`config.mk`:
```
export PLATFORM = ihp-sg13g2
export DESIGN_NAME = game_sequencer
export DESIGN_NICKNAME = d
export VERILOG_FILES = /design/src/rtl/game_sequencer_pkg.sv /design/src/rtl/game_sequencer_turn_timer.sv /design/src/rtl/game_sequencer.sv
export SDC_FILE = /design/constraint.sdc
export NUM_CORES = 1
export LEC_CHECK = 0
export BUFFER_PORTS_ARGS = -buffer_cell sg13g2_buf_2
export CORE_MARGIN = 20
export CORE_UTILIZATION = 28
export DETAILED_ROUTE_END_ITERATION = 8
export SYNTH_ARGS = -nofsm -noshare
export SYNTH_HDL_FRONTEND = slang
export SYNTH_HIERARCHICAL = 1
export SYNTH_SLANG_ARGS = --single-unit
export TNS_END_PERCENT = 1
```
`constraint.sdc`:
```
create_clock -name Clock -period 1.73 [get_ports Clock]
set_input_delay 0.4325 -clock Clock [delete_from_list [all_inputs] [get_ports Clock]]
set_output_delay 0.4325 -clock Clock [all_outputs]
set_load 0.01 [all_outputs]
```
`src/rtl/game_sequencer_pkg.sv`:
```
// Shared definitions for the two-player guessing game sequencer:
// controller states, decision codes, winner codes and grant encodings.
package game_sequencer_pkg;

    typedef enum logic [2:0] {
        S_IDLE     = 3'd0,
        S_TURN     = 3'd1,
        S_WAIT_RES = 3'd2,
        S_SCORE    = 3'd3,
        S_DONE     = 3'd4
    } state_t;

    // Decision codes returned by the external decision datapath.
    typedef enum logic [1:0] {
        RES_PENDING = 2'b00,
        RES_CORRECT = 2'b01,
        RES_WRONG   = 2'b10,
        RES_ABORT   = 2'b11
    } result_t;

    typedef enum logic [1:0] {
        WIN_NONE  = 2'b00,
        WIN_P1    = 2'b01,
        WIN_P2    = 2'b10,
        WIN_ABORT = 2'b11
    } winner_t;

    // One-hot turn owner; 2'b11 is never produced.
    localparam logic [1:0] GRANT_NONE = 2'b00;
    localparam logic [1:0] GRANT_P1   = 2'b01;
    localparam logic [1:0] GRANT_P2   = 2'b10;

    localparam int unsigned TIMER_W = 8;

    // Score increment that sticks at the 4-bit maximum.
    function automatic logic [3:0] sat_inc4(input logic [3:0] v);
        return (v == 4'hF) ? v : v + 4'd1;
    endfunction

endpackage

```
`src/rtl/game_sequencer_turn_timer.sv`:
```
// Loadable down-counter. o_expire flags that the current tick is the last
// one (the count reaches zero on it), so a load of N yields N ticks.
module turn_timer #(
    parameter int unsigned WIDTH = 8
) (
    input  logic             i_clk,
    input  logic             i_rst_n,
    input  logic             i_load,
    input  logic [WIDTH-1:0] i_load_val,
    input  logic             i_tick,
    output logic             o_expire
);

    logic [WIDTH-1:0] r_count;

    // Load has priority over counting; the count stops at zero.
    always_ff @(posedge i_clk or negedge i_rst_n) begin
        if (!i_rst_n) begin
            r_count <= '0;
        end else if (i_load) begin
            r_count <= i_load_val;
        end else if (i_tick && (r_count != '0)) begin
            r_count <= r_count - 1'b1;
        end
    end

    assign o_expire = (r_count <= WIDTH'(1));

endmodule

```
`src/rtl/game_sequencer.sv`:
```
// Two-player turn sequencer: grants turns, forwards the owner's guess,
// waits for a decision code, keeps score and declares the match winner.
module game_sequencer
    import game_sequencer_pkg::*;
#(
    parameter int unsigned TURN_TICKS = 16,
    parameter int unsigned RES_WAIT   = 4,
    parameter int unsigned WIN_SCORE  = 5
) (
    input  logic       Clock,
    input  logic       Reset_n,
    input  logic       Start,
    input  logic       Guess_p1,
    input  logic       Guess_p2,
    input  logic [1:0] Result,
    output logic [1:0] Grant,
    output logic       Guess_fwd,
    output logic [3:0] Score_p1,
    output logic [3:0] Score_p2,
    output logic [1:0] Winner,
    output logic       Busy
);

    state_t      r_state;
    logic [1:0]  r_grant;
    logic        r_fwd;
    logic [3:0]  r_score_p1;
    logic [3:0]  r_score_p2;
    winner_t     r_winner;
    logic        r_busy;
    result_t     r_code;

    logic        w_accept;
    logic        w_decided;
    result_t     w_code;
    logic [3:0]  w_owner_score;
    logic [3:0]  w_new_score;
    logic        w_turn_load;
    logic        w_turn_tick;
    logic        w_turn_exp;
    logic        w_wait_load;
    logic        w_wait_tick;
    logic        w_wait_exp;

    // Guess acceptance, decision decode, score preview and timer controls.
    always_comb begin
        w_accept  = (r_state == S_TURN) &&
                    (((r_grant == GRANT_P1) && Guess_p1) ||
                     ((r_grant == GRANT_P2) && Guess_p2));

        // x/z and 00 match no item and so read as pending.
        w_decided = 1'b0;
        w_code    = RES_WRONG;
        case (Result)
            RES_CORRECT: begin w_decided = 1'b1; w_code = RES_CORRECT; end
            RES_WRONG:   begin w_decided = 1'b1; w_code = RES_WRONG;   end
            RES_ABORT:   begin w_decided = 1'b1; w_code = RES_ABORT;   end
            default:     begin w_decided = 1'b0; w_code = RES_WRONG;   end
        endcase

        w_owner_score = (r_grant == GRANT_P1) ? r_score_p1 : r_score_p2;
        w_new_score   = (r_code == RES_CORRECT) ? sat_inc4(w_owner_score)
                                                : w_owner_score;

        w_turn_load = (((r_state == S_IDLE) || (r_state == S_DONE)) && Start) ||
                      ((r_state == S_TURN) && !w_accept && w_turn_exp) ||
                      (r_state == S_SCORE);
        w_turn_tick = (r_state == S_TURN);

        // The wait counter only runs once the forward strobe has gone, so
        // Result is never sampled in the Guess_fwd cycle.
        w_wait_load = w_accept;
        w_wait_tick = (r_state == S_WAIT_RES) && !r_fwd;
    end

    turn_timer #(.WIDTH(TIMER_W)) u_turn_timer (
        .i_clk      (Clock),
        .i_rst_n    (Reset_n),
        .i_load     (w_turn_load),
        .i_load_val (TIMER_W'(TURN_TICKS)),
        .i_tick     (w_turn_tick),
        .o_expire   (w_turn_exp)
    );

    turn_timer #(.WIDTH(TIMER_W)) u_wait_timer (
        .i_clk      (Clock),
        .i_rst_n    (Reset_n),
        .i_load     (w_wait_load),
        .i_load_val (TIMER_W'(RES_WAIT)),
        .i_tick     (w_wait_tick),
        .o_expire   (w_wait_exp)
    );

    // Match controller with registered outputs.
    always_ff @(posedge Clock or negedge Reset_n) begin
        if (!Reset_n) begin
            r_state    <= S_IDLE;
            r_grant    <= GRANT_NONE;
            r_fwd      <= 1'b0;
            r_score_p1 <= '0;
            r_score_p2 <= '0;
            r_winner   <= WIN_NONE;
            r_busy     <= 1'b0;
            r_code     <= RES_PENDING;
        end else begin
            r_fwd <= 1'b0;
            case (r_state)
                S_IDLE, S_DONE: begin
                    if (Start) begin
                        r_state    <= S_TURN;
                        r_grant    <= GRANT_P1;
                        r_score_p1 <= '0;
                        r_score_p2 <= '0;
                        r_winner   <= WIN_NONE;
                        r_busy     <= 1'b1;
                    end
                end
                S_TURN: begin
                    // A guess in the expiry cycle keeps the turn.
                    if (w_accept) begin
                        r_fwd   <= 1'b1;
                        r_state <= S_WAIT_RES;
                    end else if (w_turn_exp) begin
                        r_grant <= (r_grant == GRANT_P1) ? GRANT_P2 : GRANT_P1;
                    end
                end
                S_WAIT_RES: begin
                    if (!r_fwd) begin
                        if (w_decided) begin
                            r_code  <= w_code;
                            r_state <= S_SCORE;
                        end else if (w_wait_exp) begin
                            r_code  <= RES_WRONG;
                            r_state <= S_SCORE;
                        end
                    end
                end
                S_SCORE: begin
                    if (r_code == RES_ABORT) begin
                        r_winner <= WIN_ABORT;
                        r_grant  <= GRANT_NONE;
                        r_busy   <= 1'b0;
                        r_state  <= S_DONE;
                    end else begin
                        if (r_grant == GRANT_P1) r_score_p1 <= w_new_score;
                        else                     r_score_p2 <= w_new_score;
                        if (w_new_score == 4'(WIN_SCORE)) begin
                            r_winner <= (r_grant == GRANT_P1) ? WIN_P1 : WIN_P2;
                            r_grant  <= GRANT_NONE;
                            r_busy   <= 1'b0;
                            r_state  <= S_DONE;
                        end else begin
                            r_grant  <= (r_grant == GRANT_P1) ? GRANT_P2 : GRANT_P1;
                            r_state  <= S_TURN;
                        end
                    end
                end
                default: begin
                    r_state <= S_IDLE;
                    r_grant <= GRANT_NONE;
                    r_busy  <= 1'b0;
                end
            endcase
        end
    end

    assign Grant     = r_grant;
    assign Guess_fwd = r_fwd;
    assign Score_p1  = r_score_p1;
    assign Score_p2  = r_score_p2;
    assign Winner    = r_winner;
    assign Busy      = r_busy;

endmodule

```
# Word level (Yosys, flattened, before mapping)
# Cells that the tools add are included.
[op_classes]
n_reduce_logical = 32
mux = 44
n_bitwise = 3
n_addsub = 3
n_eq_ne = 23
n_mul = 0
n_div = 0
shifts = 0
order_cmp = 2
[op_table]
columns = ["operator", "n"]
rows = [
  ["two-way mux 4 bit", 8],
  ["two-way mux 8 bit", 4],
  ["two-way mux 2 bit", 12],
  ["two-way mux 3 bit", 7],
  ["less-or-equal comparator 8 x 1 -> 1 bit, second input constant", 2],
  ["case mux 4 bit (2 select lines)", 2],
  ["AND reduction 4 bit", 4],
  ["nonzero test 8 bit", 2],
  ["subtractor 8 x 1 -> 8 bit, second input constant", 2],
  ["!= test 2 bit, second input constant", 7],
  ["case mux 3 bit (4 select lines)", 1],
  ["logical AND 1 bit", 9],
  ["AND reduction 3 bit", 3],
  ["equality test 2 bit, second input constant", 4],
  ["case mux 2 bit (2 select lines)", 2],
  ["case mux 2 bit (4 select lines)", 1],
  ["nonzero test 2 bit", 4],
  ["equality test 2 x 1 -> 1 bit, second input constant", 3],
  ["equality test 3 x 2 -> 1 bit, second input constant", 2],
  ["two-way mux 1 bit", 6],
  ["adder 4 x 1 -> 4 bit, second input constant", 1],
  ["equality test 4 x 3 -> 1 bit, second input constant", 1],
  ["equality test 4 bit, second input constant", 1],
  ["logical OR 1 bit", 4],
  ["11 further kinds", 15],
]
[word_totals]
wordCells = 117
input_bits = 7
latchBits = 0
register_bits = 35
memories = 0
mem_bits_rw = 0
rom_bits = 0

# Logic depth before layout (Yosys ltp)
[logic_depth]
ltp_word = 10
ltp_mapped = 9

# Hierarchy
# Netlist, hierarchy kept.
[modules_own_cells]
columns = ["module", "cells_per_inst", "instances", "area_per_inst_um2"]
rows = [
  ["game_sequencer", 144, 1, 2231.6],
  ["turn_timer (u_turn_timer)", 57, 1, 879.8],
  ["turn_timer (u_wait_timer)", 51, 1, 816.4],
]

# Least setup slack after synthesis
# OpenSTA, ideal clock, no wires.
[synth_timing]
path_type = "register -> register"
start = "register u_turn_timer.r_count[1]"
end = "register u_turn_timer.r_count[6]"
path_slack_ns = 0.441
t_required_ns = 1.608
t_arrival_ns = 1.168
stages_incl_launch_ff = 9
setup_time_ns = 0.122
path_cell_list = "dfrbpq_1 -> nor3_1 -> nand3_1 -> inv_1 -> nand3_1 -> nand2b_1 -> a21o_1 -> buf_2 -> mux2_1"
[synth_via]
elab_chain_len = 5
elab_cells_between_ends = 10
[synth_rtl]
columns = ["item", "line", "text"]
rows = [
  ["start, declared", "game_sequencer_turn_timer.sv:14", "logic [WIDTH-1:0] r_count;"],
  ["start signal, assigned", "game_sequencer_turn_timer.sv:21", "r_count <= i_load_val;"],
  ["start signal, assigned", "game_sequencer_turn_timer.sv:23", "r_count <= r_count - 1'b1;"],
  ["less-or-equal comparator 8 x 1 -> 1 bit *", "game_sequencer_turn_timer.sv:27", "assign o_expire = (r_count <= WIDTH'(1));"],
  ["via w_turn_exp", "game_sequencer.sv:40", "logic w_turn_exp;"],
  ["logical AND 1 bit *", "game_sequencer.sv:66", "((r_state == S_TURN) && !w_accept && w_turn_exp) ||"],
  ["logical OR 1 bit *", "game_sequencer.sv:65", "w_turn_load = (((r_state == S_IDLE) || (r_state == S_DONE)) && Start) ||"],
  ["logical OR 1 bit *", "game_sequencer.sv:66", ""],
  ["via w_turn_load", "game_sequencer.sv:38", "logic w_turn_load;"],
  ["two-way mux 8 bit or nonzero test 2 bit (tied branches)", "--", ""],
]
# Mark *: on every way through the listed nets, which the timed path passes. The rest lies on a longest branch. The select of a mux whose other input is x is not followed.
# A chain may end at the register's enable or synchronous reset.

# Worst setup path in the final report
# Ends and elaborated chain as after synthesis.

==> impl_metrics.json <==
{
  "ys_seq_area_frac": 0.437,
  "critical_path_arrival_ns": 1.59,
  "start_util": 0.293,
  "irDropWorstVdd_mv": 10.3,
  "cts.path.max_buffers": 2,
  "yosysMostFrequentCell": "dfrbpq_1",
  "portBuffers": 20,
  "gp_congestion": 0.499,
  "crit_fanout": 8,
  "dr.pass1.iters": 4,
  "post_cts_resized": 0,
  "hold_class": "reg -> reg",
  "via_per_inst": 5.94,
  "slew_headroom": 0.851,
  "hpwl_um": 5240,
  "avgSynthCellArea_um2": 15.6,
  "postCtsSetupBuffers": 0,
  "grt_pass1_wl_um": 11000,
  "syn_to_final_growth_pct": 11.0,
  "powerDensity_nw_per_um2": 686,
  "final_nets": 313,
  "track_usage": 0.0375,
  "wl_metal2_um": 3540,
  "cts-buffers-inserted": 9,
  "crit_type": "reg -> reg",
  "fanout_violations": 0,
  "cp-end-kind": "flop",
  "drt-initial-drc-count": 71,
  "grt_pass1_vias": 1869,
  "vias": 1835,
  "die_h_um": 158,
  "synth_top_area_cell": "dfrbpq_1",
  "fin_skew_ns": 0.00373,
  "antenna_found_initial": 0,
  "htreeDepth": 3,
  "yosysWarnings": 5,
  "cts_tree": "built",
  "drc": 0,
  "routed_wl_um": 6680,
  "route.metal4.wl_um": 98,
  "p_leak_nw": 575,
  "finalCriticalPeriod_ns": 1.48,
  "synth_area_um2": 3930,
  "run_status": "completed",
  "placed_area_um2": 4200,
  "core_um2": 13400,
  "std_cell_rows": 30,
  "setup_tns_ns": 0,
  "required_ns": 1.84,
  "netlist.area_leader.share": 0.437,
  "cap_violations": 0,
  "report.final.slew_viol_count": 0,
  "tap_cells": 0,
  "synthFlopType": "dfrbpq_1",
  "clkTransAtPathRegs_ns": 0.04,
  "ys_ff_latch": 35,
  "cts-root-buf": "buf_4",
  "ant_nets": 0,
  "synthDistinctLibCells": 39,
  "holdBufCountCts": 0,
  "rsz0062_at_grt": "no",
  "drive_gt1_frac": 0.133,
  "wl_metal3_um": 3040,
  "num_antenna_cells": 0,
  "die_w_um": 158,
  "synth_common_cells": "dfrbpq_1 (35), nor2_1 (22), o21ai_1 (21), inv_1 (18), nand2b_1 (18)",
  "finalSetupViolations": 0,
  "fmax_mhz": 674,
  "cts_num_sinks": 35,
  "ios": 21,
  "grt_max_degree": 9,
  "critPathLaunchType": "flop",
  "die_area_um2": 25100,
  "fin_crit_sh": 0.858,
  "syn_inst": 252,
  "wl_per_cell_um": 21.6,
  "final_area_um2": 4360,
  "clk_latency_ns": 0.22,
  "hold_viol_final": 0,
  "grt_remaining_overflow": 0,
  "tightest_slew_ns": 0.373,
  "synth.top_cells.by_area": "dfrbpq_1 (44%), mux2_1 (7.4%), o21ai_1 (4.9%), nand2b_1 (4.2%), nor2_1 (4.1%)"
}
==> registers in the layout, indices dropped and copies added (netlist names), 2 cells and up <==
signal	count
u_turn_timer/r_count	8
u_wait_timer/r_count	8
Score_p1	4
Score_p2	4
r_state	3
Grant	2
Winner	2
r_code	2
==> cells by family (layout without fill, tap and decap cells) <==
group	count (synthesis)	count (layout)	share of synthesized area
AO/OA/AOI/OAI	52	52	0.132
XOR/XNOR	1	1	0.00370
buffers and inverters	26	69	0.0582
flip-flops	35	35	0.437
multiplexers	17	17	0.0790
other	2	16	0.00370
AND/OR/NAND/NOR	119	119	0.286
==> worst max-delay path, cell delays in order, from the launching register on <==
cell and delay [ns]:
dfrbpq_1 0.25, nor3_1 0.20, nand3_1 0.17, inv_1 0.07
nand3_1 0.12, nand2b_1 0.06, a21o_1 0.16, buf_1 0.16
mux2_1 0.18
==> report_power, final <==
part	internal (W)	total (W)	switching (W)
sequential	0.00148	0.00165	0.000178
clock	0.000199	0.000380	0.000181
combinational	0.000473	0.000959	0.000486
total	0.00215	0.00299	0.000845
==> layer usage <==
metal	track usage	vias up	share of wire
Metal1	-	997	-
Metal2	0.0936	818	0.53
Metal3	0.0604	20	0.45
Metal4	0	0	0.015
Metal5	0	-	0
==> worst paths after layout <==
| kind | startpoint | endpoint | slack, ns | depth (start not counted) |
|---|---|---|---|---|
| min in group asynchronous | Reset_n | r_code[1]$_DFFE_PN0P_ | 0.38 | 1 |
| max in group asynchronous | Reset_n | Score_p2[0]$_DFFE_PN0P_ | 0.81 | 3 |
| min | Score_p1[3]$_DFFE_PN0P_ | Score_p1[3]$_DFFE_PN0P_ | 0.32 | 2 |
| max reg2reg | u_turn_timer/r_count[1]$_DFFE_PN0P_ | u_turn_timer/r_count[6]$_DFFE_PN0P_ | 0.25 | 8 |
| min reg2reg | Score_p1[3]$_DFFE_PN0P_ | Score_p1[3]$_DFFE_PN0P_ | 0.32 | 2 |
| max | u_turn_timer/r_count[1]$_DFFE_PN0P_ | u_turn_timer/r_count[6]$_DFFE_PN0P_ | 0.25 | 8 |
==> area by class of cell <==
cell class              instances  area (um2)
inverters                      18        98.0
clock buffers                   9         131
tie cells                      16         116
repair buffers                 37         305
clock inverters                 5        27.2
flip-flops and latches         35        1710
fillers                       920        9030
multi-input cells             189        1970
==> placed cells by master (no fill, tap or decap), types with 2 or more instances in the layout <==
master	n
nor4_1	2
inv_1	23
nand2b_2	3
dfrbpq_1	35
mux2_1	16
nand3_1	3
nor2b_2	2
nor2b_1	13
and2_1	6
a221oi_1	4
nand2b_1	18
nand4_1	3
nand3b_1	4
a22oi_1	9
nor4_2	2
tielo	14
tiehi	2
or3_1	2
nor2_1	22
nor3_1	15
buf_4	9
o21ai_1	21
a21oi_1	15
buf_1	17
nand2_1	14
a21o_1	3
or2_1	3
buf_2	20
==> per-stage QoR <==
stage                      util  setup WS [ns]  std cells  power (W)  hold slack, ns
after CTS                 0.326          0.218        309    0.00302           0.318
after floorplan               -          0.441        266    0.00245           0.285
after global routing      0.326         0.0370        309    0.00318           0.341
final                     0.326          0.245        309    0.00299           0.316
after global placement    0.314          0.277        295    0.00261           0.297
after detailed placement  0.314          0.224        295    0.00263           0.306
No activity file was read; power rests on OpenSTA's default activity.
